**src/rtl/pt2262_pkg.sv**
```systemverilog
// Shared definitions for the PT2262 encoder and the PT2272 decoder:
// symbol and state encodings, alpha-based timing constants, pin mapping.
package pt2262_pkg;

  typedef enum logic [1:0] {
    SYM_0    = 2'd0,
    SYM_1    = 2'd1,
    SYM_F    = 2'd2,
    SYM_SYNC = 2'd3
  } sym_t;

  typedef enum logic [1:0] {
    IDLE = 2'd0,
    BITS = 2'd1,
    SYNC = 2'd2
  } enc_state_t;

  // Timing in osc cycles (one cycle = one alpha)
  localparam int unsigned T_SHORT   = 4;
  localparam int unsigned T_LONG    = 12;
  localparam int unsigned T_HALF    = 16;
  localparam int unsigned T_BIT     = 32;
  localparam int unsigned T_SYNC    = 128;
  localparam int unsigned N_SYMBOLS = 12;

  localparam int unsigned N_ADDR  = 8;
  localparam int unsigned N_DATA  = 4;
  localparam int unsigned PHASE_W = 7;
  localparam int unsigned IDX_W   = 4;
  localparam int unsigned WCNT_W  = 4;

  // Trinary address pin: floating wins over the driven value
  function automatic sym_t pin_symbol(input logic val, input logic flt);
    if (flt) return SYM_F;
    return val ? SYM_1 : SYM_0;
  endfunction

endpackage

```
**src/rtl/pt2262_symbol_shaper.sv**
```systemverilog
// Combinational waveform generator: output level for a symbol at a phase.
// Bit symbols are two 16-cycle halves, short (4H/12L) or long (12H/4L);
// SYNC is 4H followed by 124L.
module pt2262_symbol_shaper
  import pt2262_pkg::*;
(
  input  sym_t               sym,
  input  logic [PHASE_W-1:0] phase,
  output logic               level
);

  logic [3:0] half_pos;
  logic       second_half;
  logic       long_half;

  // Pick half type from the symbol, then compare position against its high time
  always_comb begin
    half_pos    = phase[3:0];
    second_half = phase[4];
    long_half   = 1'b0;
    level       = 1'b0;
    case (sym)
      SYM_0:   long_half = 1'b0;
      SYM_1:   long_half = 1'b1;
      SYM_F:   long_half = second_half;
      default: long_half = 1'b0;
    endcase
    if (sym == SYM_SYNC)
      level = (phase < PHASE_W'(T_SHORT));
    else if (long_half)
      level = (half_pos < 4'(T_LONG));
    else
      level = (half_pos < 4'(T_SHORT));
  end

endmodule

```
**src/rtl/pt2262_encoder.sv**
```systemverilog
// PT2262-compatible serial encoder. Sends A0..A7, D0..D3 and SYNC as one
// 512-cycle word, repeating while te is high and for at least MIN_WORDS words.
module pt2262_encoder
  import pt2262_pkg::*;
#(
  parameter int unsigned MIN_WORDS = 4
) (
  input  logic       osc_clk,
  input  logic       reset,
  input  logic [7:0] a_val,
  input  logic [7:0] a_float,
  input  logic [3:0] d,
  input  logic       te,
  output logic       cod_o,
  output logic       busy,
  output logic       word_done
);

  localparam logic [WCNT_W-1:0]  MIN_W      = WCNT_W'(MIN_WORDS);
  localparam logic [WCNT_W-1:0]  WCNT_MAX   = '1;
  localparam logic [PHASE_W-1:0] PH_BIT_END = PHASE_W'(T_BIT - 1);
  localparam logic [PHASE_W-1:0] PH_SYN_END = PHASE_W'(T_SYNC - 1);
  localparam logic [IDX_W-1:0]   IDX_LAST   = IDX_W'(N_SYMBOLS - 1);

  enc_state_t         state, state_nxt;
  logic [IDX_W-1:0]   idx, idx_nxt;
  logic [PHASE_W-1:0] phase, phase_nxt;
  logic [WCNT_W-1:0]  wcnt, wcnt_nxt, wcnt_inc;
  sym_t               syms    [N_SYMBOLS];
  sym_t               in_syms [N_SYMBOLS];
  sym_t               sym_nxt;
  logic               load;
  logic               level;

  // Map live pins to symbols so a word start can latch them
  always_comb begin
    for (int unsigned i = 0; i < N_ADDR; i++)
      in_syms[i] = pin_symbol(a_val[i], a_float[i]);
    for (int unsigned i = 0; i < N_DATA; i++)
      in_syms[N_ADDR + i] = d[i] ? SYM_1 : SYM_0;
  end

  // Next-state logic for state, bit index, phase and word counter
  always_comb begin
    state_nxt = state;
    idx_nxt   = idx;
    phase_nxt = phase;
    wcnt_nxt  = wcnt;
    load      = 1'b0;
    wcnt_inc  = (wcnt == WCNT_MAX) ? wcnt : wcnt + 1'b1;
    case (state)
      IDLE: begin
        if (te) begin
          state_nxt = BITS;
          idx_nxt   = '0;
          phase_nxt = '0;
          wcnt_nxt  = '0;
          load      = 1'b1;
        end
      end
      BITS: begin
        if (phase == PH_BIT_END) begin
          phase_nxt = '0;
          if (idx == IDX_LAST) begin
            state_nxt = SYNC;
            idx_nxt   = '0;
          end else begin
            idx_nxt = idx + 1'b1;
          end
        end else begin
          phase_nxt = phase + 1'b1;
        end
      end
      SYNC: begin
        if (phase == PH_SYN_END) begin
          phase_nxt = '0;
          idx_nxt   = '0;
          wcnt_nxt  = wcnt_inc;
          if (te || (wcnt_inc < MIN_W)) begin
            state_nxt = BITS;
            load      = 1'b1;
          end else begin
            state_nxt = IDLE;
          end
        end else begin
          phase_nxt = phase + 1'b1;
        end
      end
      default: state_nxt = IDLE;
    endcase
  end

  // Symbol about to be on air; on a word start it comes straight from the
  // pins so cod_o needs no extra pipeline cycle
  always_comb begin
    if (state_nxt == SYNC)
      sym_nxt = SYM_SYNC;
    else if (load)
      sym_nxt = in_syms[0];
    else
      sym_nxt = syms[idx_nxt];
  end

  pt2262_symbol_shaper u_shaper (
    .sym   (sym_nxt),
    .phase (phase_nxt),
    .level (level)
  );

  // Register FSM state, latched word and outputs
  always_ff @(posedge osc_clk or posedge reset) begin
    if (reset) begin
      state     <= IDLE;
      idx       <= '0;
      phase     <= '0;
      wcnt      <= '0;
      syms      <= '{default: SYM_0};
      cod_o     <= 1'b0;
      busy      <= 1'b0;
      word_done <= 1'b0;
    end else begin
      state     <= state_nxt;
      idx       <= idx_nxt;
      phase     <= phase_nxt;
      wcnt      <= wcnt_nxt;
      if (load) syms <= in_syms;
      cod_o     <= (state_nxt != IDLE) && level;
      busy      <= (state_nxt != IDLE);
      word_done <= (state_nxt == SYNC) && (phase_nxt == PH_SYN_END);
    end
  end

endmodule

```
**config.mk**
```make
export PLATFORM = asap7
export DESIGN_NAME = pt2262_encoder
export DESIGN_NICKNAME = d
export VERILOG_FILES = /design/src/rtl/pt2262_pkg.sv /design/src/rtl/pt2262_symbol_shaper.sv /design/src/rtl/pt2262_encoder.sv
export SDC_FILE = /design/constraint.sdc
export NUM_CORES = 1
export LEC_CHECK = 0
export ABC_AREA = 1
export BUFFER_PORTS_ARGS = -buffer_cell BUFx4_ASAP7_75t_R
export CAP_MARGIN = 0
export CORE_MARGIN = 1
export CORE_UTILIZATION = 40
export CORNER = TC
export CTS_CLUSTER_DIAMETER = 10
export DETAILED_ROUTE_END_ITERATION = 12
export GPL_ROUTABILITY_DRIVEN = 0
export MAX_ROUTING_LAYER = M5
export PLACE_DENSITY = 0.68
export REMOVE_ABC_BUFFERS = 1
export SLEW_MARGIN = 5
export SYNTH_ARGS = -nofsm -noshare
export SYNTH_HDL_FRONTEND = slang
export SYNTH_SLANG_ARGS = --single-unit
```
**constraint.sdc**
```tcl
# times in ps, capacitances in fF
create_clock -name osc_clk -period 365 [get_ports osc_clk]
set_input_delay 0 -clock osc_clk [delete_from_list [all_inputs] [get_ports osc_clk]]
set_output_delay 0 -clock osc_clk [all_outputs]
set_load 2 [all_outputs]
```
Word-level counts from Yosys, hierarchy flattened
Index checks and enable logic that the tools add are counted.
{ "classes": {"addsub": 3, "multipliers": 0, "div_mod_pow": 0, "order_cmp": 5, "eq_ne": 13, "n_shift": 0, "n_mux": 67, "n_bitwise": 1, "reduce_logical": 7} }
{ "ops": {"columns": ["operator", "n"], "rows": [
  ["two-way mux 2 bit", 24],
  ["two-way mux 4 bit", 7],
  ["two-way mux 1 bit", 26],
  ["two-way mux 7 bit", 3],
  ["one-hot mux 7 bit (3 select lines)", 1],
  ["== test 7 bit (second input constant)", 2],
  ["one-hot mux 4 bit (3 select lines)", 1],
  ["adder 4 x 1 -> 4 bit (second input constant)", 2],
  ["binary-select mux 2 bit (select 4 bit)", 1],
  ["== test 2 bit (second input constant)", 4],
  ["== test 4 bit (second input constant)", 2],
  ["< comparator 4 x 3 -> 1 bit (second input constant)", 2],
  ["one-hot mux 4 bit (2 select lines)", 1],
  ["adder 7 x 1 -> 7 bit (second input constant)", 1],
  ["== test 7 x 5 -> 1 bit (second input constant)", 1],
  ["< comparator 7 x 3 -> 1 bit (second input constant)", 1],
  ["one-hot mux 2 bit (3 select lines)", 1],
  ["greater-or-equal comparator 5 bit (second input constant)", 1],
  ["NOT 4 -> 5 bit", 1],
  ["== test 2 x 1 -> 1 bit (second input constant)", 2],
  ["< comparator 4 bit (second input constant)", 1],
  ["!= test 2 bit (second input constant)", 2],
  ["one-hot mux 1 bit (2 select lines)", 2],
  ["nonzero test 2 bit", 2],
  ["4 further kinds", 5]
]} }
{ "word_totals": {"regBits": 44, "latch_bits": 0, "ram_bits": 0, "romBits": 0, "in_bits": 23, "output_inout_bits": 3, "elab_cells": 115, "memories": 0} }

Longest topological paths before layout
Gate-level depths: netlist of run 1.
{ "logic_depth": {"ltp_word": 15, "depth_mapped": 16, "ltp_nobuf": 15} }

Modules after synthesis
A second synthesis of run 1 with hierarchy kept.
{ "unflattened": {"hier_cells": 269, "hier_area_um2": 37.033} }
{ "modules_own_cells": {"columns": ["module", "instances", "cells_per_inst", "area_per_inst_um2"], "rows": [
  ["pt2262_encoder", 1, 257, 35.896],
  ["pt2262_symbol_shaper", 1, 12, 1.137]
]} }

Least setup slack after synthesis of run 1
No wires, ideal clock.
{ "synth_path": {"kind": "register -> register", "start": "register phase[0]", "end": "register cod_o", "arrival_time_ps": 358.0, "required_time_ps": 340.4, "slack_ps": -17.6, "path_stages_with_launch": 15, "path_buffers": 0, "period_less_slack_ps": 382.6, "path_cell_list": "DFFASRHQNx1 NOR2x2 NAND2x2 OAI21x1 AOI21x1 NOR2x2 NOR2x2 OAI21x1 NAND3x1 INVx2 NOR2x1 AOI21x1 NAND2x1 NAND2x1 AOI21x1"} }
{ "synth_via": {"elab_chain_len": 14, "word_cells_on_any_way": 33} }
{ "synth_rtl": {"columns": ["element", "line_no", "rtl"], "rows": [
  ["from (decl)", "pt2262_encoder.sv:27", "logic [PHASE_W-1:0] phase, phase_nxt;"],
  ["from (signal assigned)", "pt2262_encoder.sv:124", "phase <= phase_nxt;"],
  ["== test 7 bit or == test 7 x 5 -> 1 bit (tied branches)", "pt2262_encoder.sv:75, pt2262_encoder.sv:62", null],
  ["two-way mux 4 bit (on tied branches)", "pt2262_encoder.sv:75, pt2262_encoder.sv:62", null],
  ["one-hot mux 4 bit (3 select lines)", "pt2262_encoder.sv:51", "case (state)"],
  ["NOT 4 -> 5 bit (implied by the code)", "pt2262_encoder.sv:101", "sym_nxt = syms[idx_nxt];"],
  ["binary-select mux 2 bit (select 4 bit)", "pt2262_encoder.sv:101", null],
  ["two-way mux 2 bit (implied by the code) (2 in series)", "pt2262_encoder.sv:101", null],
  ["two-way mux 2 bit", "pt2262_encoder.sv:98", "else if (load)"],
  ["two-way mux 2 bit", "pt2262_encoder.sv:96", "if (state_nxt == SYNC)"],
  ["== test 2 bit or == test 2 x 1 -> 1 bit (tied branches)", "pt2262_symbol_shaper.sv:22", "case (sym)"],
  ["one-hot mux 1 bit (2 select lines)", "pt2262_symbol_shaper.sv:22", null],
  ["two-way mux 1 bit", "pt2262_symbol_shaper.sv:30", "else if (long_half)"],
  ["two-way mux 1 bit", "pt2262_symbol_shaper.sv:28", "if (sym == SYM_SYNC)"],
  ["logical AND 1 bit (*)", "pt2262_encoder.sv:127", "cod_o <= (state_nxt != IDLE) && level;"],
  ["to (signal assigned)", "pt2262_encoder.sv:127", null],
  ["to (decl)", "pt2262_encoder.sv:14", "output logic cod_o,"]
]} }
Mark *: on every way between the ends. The rest lies on a longest branch, timed or not. The select of a mux whose other input is x is not followed.
A chain may end at the register's enable or synchronous reset.

Final worst setup path of run 1
{ "layout_path": {"start": "register phase[6]", "end": "register cod_o"} }
{ "layout_via": {"elab_chain_len": 14, "word_cells_on_any_way": 33} }
{ "layout_rtl": {"columns": ["element", "line_no", "rtl"], "rows": [
  ["== test 7 bit or == test 7 x 5 -> 1 bit (tied branches)", "pt2262_encoder.sv:75, pt2262_encoder.sv:62", null],
  ["two-way mux 4 bit (on tied branches)", "pt2262_encoder.sv:75, pt2262_encoder.sv:62", null],
  ["one-hot mux 4 bit (3 select lines) (*)", "pt2262_encoder.sv:51", null],
  ["named net idx_nxt[2]", "pt2262_encoder.sv:26", "logic [IDX_W-1:0] idx, idx_nxt;"],
  ["NOT 4 -> 5 bit (implied by the code) (*)", "pt2262_encoder.sv:101", null],
  ["binary-select mux 2 bit (select 4 bit) (*)", "pt2262_encoder.sv:101", null],
  ["two-way mux 2 bit (implied by the code) (*) (2 in series)", "pt2262_encoder.sv:101", null],
  ["two-way mux 2 bit (*)", "pt2262_encoder.sv:98", null],
  ["two-way mux 2 bit (*)", "pt2262_encoder.sv:96", null],
  ["== test 2 bit or == test 2 x 1 -> 1 bit (tied branches)", "pt2262_symbol_shaper.sv:22", null],
  ["one-hot mux 1 bit (2 select lines)", "pt2262_symbol_shaper.sv:22", null],
  ["two-way mux 1 bit", "pt2262_symbol_shaper.sv:30", null],
  ["two-way mux 1 bit (*)", "pt2262_symbol_shaper.sv:28", null],
  ["logical AND 1 bit (*)", "pt2262_encoder.sv:127", null]
]} }
The timed path passes the listed nets; every way through them passes the cells marked *. The select of a mux whose other input is x is not followed.

==> results.cfg, run 1 <==
[timing]
period_needed_ps = 367.9
timing.fmax_ghz = 2.718
tightestPinTransition_ps = 154.4
maxSlewViolCount = 0
hold_viol = 0
slew_headroom_pct = 51.76
setup_slack_ps = -2.921
post-route-period-util_pct = 100.8
holdWs_ps = 0.8864
skew_ps = 6.856
setup_viol = 1
rsz0062_at_grt = yes

[flow_run]
max_cap_viol_count = 0

[cts]
insertion_delay_ps = 55
cts.root.buffer_cell = BUFx2
cts_made_buffers = 5
cts_sinks = 40
h-tree-depth = 2
cts_tree = built
cts_buffer_depth = 2
clkTransAtPathRegs_ps = 40

[die]
num_rows = 36
io_pins = 26
coreArea_sq_um = 95.53
die_w_microns = 11.90
initial_core_util_pct = 41.01
die_h_microns = 11.90
die_area_sq_um = 141.5

[detailed_routing]
via_per_inst = 5.677
drt_wl_total_microns = 763
dr.pass1.iters = 4
dr.first_iter.drc_count = 31
vias = 2969
ant_nets = 0
drcViolationCount = 0
routedWlPerCell_microns = 1.459

[synth]
synth_most_common_cell = INVx1
synth_common_cells = INVx1, DFFASRHQNx1, AOI21x1
yosys.area.top_type = DFFASRHQNx1
syn-cell-area_sq_um = 39.18
ys_types = 29
ys_seq_area_share_pct = 38.70
synthTopCellsByArea = DFFASRHQNx1, AOI21x1, OAI21x1
synth-async-reset-ratio_pct = 100.0
yosys_warnings = 1
ys.flop_type = DFFASRHQNx1
synth_top_area_share_pct = 38.70
synth_seq_cells = 40
postSynthCellCount = 298
avgSynthCellArea_sq_um = 0.1315

[placed_design]
dpl.hpwl_microns = 589.7
place_inst = 463
port_buffers = 25

[final_layout]
area_growth_pct = 35.13
drive_gt1_share_pct = 35.03
n_antenna_cell = 0
fin_util_pct = 55.42
multi_input_area_sq_um = 20.22
final-seq-area_sq_um = 15.16
fill_cells = 511
layout.nets = 473
final_cells = 523

[outcome]
status = finished with violations
violations = setup timing

[pwr]
power_density_mw_per_mm2 = 3483
p_leak_nw = 52.24
ir_drop_mv = 1.222

[critical_path]
cpPeakStageDelay_ps = 85
cp-end-kind = flop
setup.worst_path.start = phase[6]$_DFF_PP0_
crit_path_top_delay_cell = DFFASRHQNx1
cp.required_ps = 405
worstPathArrival_ps = 408
path_class = flop to flop
r2r_start = phase[6]$_DFF_PP0_
worstPathCellList = NAND3x2 > NOR2x2 > NAND2x1 > OAI21x1 > NAND2x2 > OAI21x1 > NOR2x2 > NAND3x1 > NAND2x1 > OAI21x1 > AOI21x1 > NAND2x1 > AOI21x1
critPathLaunchType = flop
crit_path_max_fanout = 5

[hold_path]
hp-class = input port to async pin

[global_routing]
first_global_vias = 2970
grt_pass1_wl_microns = 1301
overflow = 0
grt_max_degree = 23
grt_usage_pct = 9.274
## critical path, delay by kind of cell, from the launching register on
kind | cells | cell delay, ps
flops | 1 | 85
compound gates | 5 | 92
simple gates | 8 | 172
## power breakdown
| group | internal, W | leakage [nW] | switching (W) |
|---|---|---|---|
| Sequential | 0.0000916 | 7.11 | 0 |
| Clock | 0.0000292 | 0.793 | 0.0000433 |
| Combinational | 0.0000113 | 44.3 | 0.00000892 |
## routing by layer
metal  vias up  wire length [microns]  track usage [%]
M7           -                      0                -
M6           0                      0                -
M5           0                     23            1.438
M4          21                     49            1.706
M3         100                    395            15.30
M2        1620                    294            16.05
M1        1228                      -                -
## cell type report
class | count | area share [%]
Tap cell | 72 | 3.966
Timing Repair Buffer | 120 | 19.66
Tie cell | 40 | 3.305
Clock buffer | 7 | 1.212
Clock inverter | 1 | 0.1377
Sequential cell | 40 | 28.64
Multi-Input combinational cell | 187 | 38.20
Inverter | 56 | 4.875
## worst paths after layout
| path | cells past startpoint | slack (ps) | end |
|---|---|---|---|
| max in group asynchronous | 4 | 263 | state[1]$_DFF_PP0_ |
| max reg2reg | 13 | -3 | cod_o$_DFF_PP0_ |
| min in group osc_clk | 5 | 1 | syms[19]$_DFFE_PP0P_ |
| min | 3 | 0.9 | syms[10]$_DFFE_PP0P_ |
| min reg2reg | 1 | 56 | syms[11]$_DFFE_PP0P_ |
| max | 13 | -3 | cod_o$_DFF_PP0_ |
## registers in the layout (all words and copies together) (netlist names)
register / count
wcnt: 4
phase: 7
cod_o: 1
state: 2
busy: 1
idx: 4
word_done: 1
syms: 20
## metrics by stage
stage                     power [W]  cell area [sq um]  setup slack, ps  TNS [ps]
final                     0.0001844              52.94           -2.921    -2.921
after global routing      0.0001905              52.94           -19.36    -19.36
after CTS                 0.0001849              52.74           -3.409    -3.409
after detailed placement  0.0001079              48.32           -9.450    -9.450
after global placement    0.0001079              48.32            1.278         0
after floorplan           0.0001006              39.67           -27.38    -27.38
## cells by family (layout without fill, tap and decap cells)
logic type,Yosys count,in the layout,share of synthesized area [%]
AND/OR/NAND/NOR,94,94,25.31
AO/OA/AOI/OAI,93,93,26.31
flip-flops,40,40,38.70
buffers and inverters,70,184,9.565
other,1,40,0.1116
## layout by cell type (no fill, tap or decap), drive strengths merged, types with 4 or more instances in the layout
cell,netlist,final
TIEHI,1,40
BUF,14,127
AO22,7,7
INV,56,57
AO21,21,21
NOR2,32,32
DFFASRHQN,40,40
AND3,18,18
OAI21,27,27
AOI21,28,28
NOR3,4,4
NAND2,22,22
OA21,4,4
AO32,5,5
NAND3,7,7
AND2,9,9
## what timing repair did
item / 4_1_cts / 5_1_grt
endpoints found under the hold margin: 38 / 2
setup buffers: 3 / 0
pin swaps: 6 / 0
setup endpoints to repair: 1 / 7
resized for setup: 1 / 3
gates cloned: 0 / 0
hold buffers: 47 / 2
Note: power is estimated with default switching activity, not from simulation.
==> inputs of run 2 (changes only) <==
--- a/config.mk
+++ b/config.mk
@@ -9,15 +9,14 @@
 export BUFFER_PORTS_ARGS = -buffer_cell BUFx4_ASAP7_75t_R
 export CAP_MARGIN = 0
 export CORE_MARGIN = 1
-export CORE_UTILIZATION = 40
+export CORE_UTILIZATION = 54
 export CORNER = TC
 export CTS_CLUSTER_DIAMETER = 10
 export DETAILED_ROUTE_END_ITERATION = 12
 export GPL_ROUTABILITY_DRIVEN = 0
 export MAX_ROUTING_LAYER = M5
-export PLACE_DENSITY = 0.68
+export PLACE_DENSITY = 0.85
 export REMOVE_ABC_BUFFERS = 1
-export SLEW_MARGIN = 5
 export SYNTH_ARGS = -nofsm -noshare
 export SYNTH_HDL_FRONTEND = slang
 export SYNTH_SLANG_ARGS = --single-unit
==> run 2 against run 1 <==
The run still ends with setup timing unresolved; register-to-register slack lost 9 ps; final cell count shrank 1.1%; worst hold slack better by 0.49 ps; wire length grew 2.9%; sequential power about the same; core utilization up 20 points; die area decreased by 22%; setup slack lost 8.7 ps; total power grew 0.50%; critical path type unchanged; critical endpoint unchanged; largest power group unchanged.
==> results.cfg, run 2 (synthesized netlist as in run 1, its figures left out) <==
[outcome]
status = finished with violations
violations = setup timing

[global_routing]
grt_pass1_wl_microns = 1303
grt_usage_pct = 11.90
first_global_vias = 2989
overflow = 0
grt_max_degree = 23

[pwr]
power_density_mw_per_mm2 = 3481
ir_drop_mv = 2.075
p_leak_nw = 53.69

[placed_design]
dp_slack_ps = -12.21
dpl.hpwl_microns = 592.4
post_dp_cell_area_sq_um = 47.94
port_buffers = 25

[timing]
maxSlewViolCount = 0
post-route-period-util_pct = 103.2
rsz0062_at_grt = yes
skew_ps = 5.306
hold_viol = 0
setup_slack_ps = -11.67
timing.fmax_ghz = 2.655
tightestPinTransition_ps = 153.5
period_needed_ps = 376.7
holdWs_ps = 1.376
fin_setup_tns_ps = -11.67
setup_viol = 1
slew_headroom_pct = 52.04

[detailed_routing]
vias = 3153
dr.first_iter.drc_count = 42
dr.pass1.iters = 2
drt_wl_total_microns = 785
via_per_inst = 6.099
routedWlPerCell_microns = 1.518
drcViolationCount = 0
ant_nets = 0

[final_layout]
fin_area_sq_um = 53.23
layout.nets = 478
largestRegisters = syms x20, phase x7
mostFrequentLayoutCells = BUFx2, BUFx3, INVx1
n_antenna_cell = 0
largest_reg_flops = 20
drive_gt1_share_pct = 36.04
top_register = syms
area_growth_pct = 35.88

[die]
initial_core_util_pct = 55.21
num_rows = 31
io_pins = 26
die_area_sq_um = 110.6
die_w_microns = 10.52
die_h_microns = 10.52
coreArea_sq_um = 70.96

[hold_path]
hp-class = input port to flop

[flow_run]
max_cap_viol_count = 0

[critical_path]
reg2reg_slack_ps = -12
cpPeakStageDelay_ps = 77
cp-end-kind = flop
setup.worst_path.start = phase[1]$_DFF_PP0_
path_class = flop to flop
crit_path_max_fanout = 5
worstPathArrival_ps = 411
worstPathCellList = NOR2x2 > NAND2x2 > OAI21x1 > BUFx3 > AOI21x1 > OAI21x1 > OAI21x1 > NAND3x1 > INVx2 > NOR2x1 > AOI21x1 > NAND2x1 > NAND2x1 > AOI21x1
r2r_start = phase[1]$_DFF_PP0_
crit_path_top_delay_cell = DFFASRHQNx1
worstRegToRegCells = 14
regToRegEndpoint = cod_o$_DFF_PP0_
critPathLaunchType = flop
cp.required_ps = 400
crit_path_end = cod_o$_DFF_PP0_

[cts]
cts.root.buffer_cell = BUFx2
cts_sinks = 40
cts_tree = built
clkTransAtPathRegs_ps = 35
cts_buffer_depth = 2
h-tree-depth = 2
insertion_delay_ps = 54
cts_made_buffers = 5
## run 2: how the worst min path moves through the flow
stage	startpoint	slack [ps]	depth (start not counted)	endpoint
2_1_floorplan	a_val[6]	7	1	syms[10]$_DFFE_PP0P_
3_3_place_gp	a_val[6]	31	2	syms[10]$_DFFE_PP0P_
6_report	a_val[1]	1	4	syms[20]$_DFFE_PP0P_
4_1_cts	a_val[3]	0.02	4	syms[16]$_DFFE_PP0P_
3_5_place_dp	a_val[5]	31	2	syms[12]$_DFFE_PP0P_
5_1_grt	a_val[1]	0.8	4	syms[20]$_DFFE_PP0P_
## run 2: layer usage
layer	track usage, %	vias up	wire (microns)
M1	-	1237	-
M2	18.33	1737	255
M3	21.13	158	440
M4	2.241	21	66
M5	2.218	0	22
M6	-	0	0
M7	-	-	0
## run 2: repair_timing
| action | CTS | global route |
|---|---|---|
| resized for setup | 1 | 3 |
| setup endpoints to repair | 1 | 8 |
| pin swaps | 9 | 6 |
| endpoints found under the hold margin | 38 | 4 |
| hold buffers | 41 | 4 |
| setup buffers | 7 | 6 |
## run 2: power breakdown
group / switching [W] / internal, W / total, W
Combinational: 0.00000922 / 0.0000116 / 0.0000209
Sequential: 0 / 0.0000917 / 0.0000917
Clock: 0.0000405 / 0.0000323 / 0.0000728
Total: 0.0000497 / 0.000136 / 0.000185
## run 2: area by class of cell
cell class              instances  area [sq um]
tie cells                      40         1.750
flip-flops and latches         40         15.16
repair buffers                125         10.94
well taps                      62         1.808
multi-input cells             187         20.28
fillers                       340         17.73
inverters                      56         2.581
clock buffers                   7        0.7144
## run 2: metrics by stage
step                total power (W)  util [%]  instances
floorplan                 0.0001006         -        323
global placement          0.0001078     67.56        452
detailed placement        0.0001080     67.56        452
CTS                       0.0001842     73.74        507
global route              0.0001897     75.02        517
finish                    0.0001853     75.02        517
## run 2: critical path: cells and delay by family (launching register included)
family / cells / cell delay [ps]
DFF: 1 / 77
and+or+nand+nor: 6 / 107
buffers and inverters: 2 / 38
AOI/OAI and AO/OA: 6 / 132
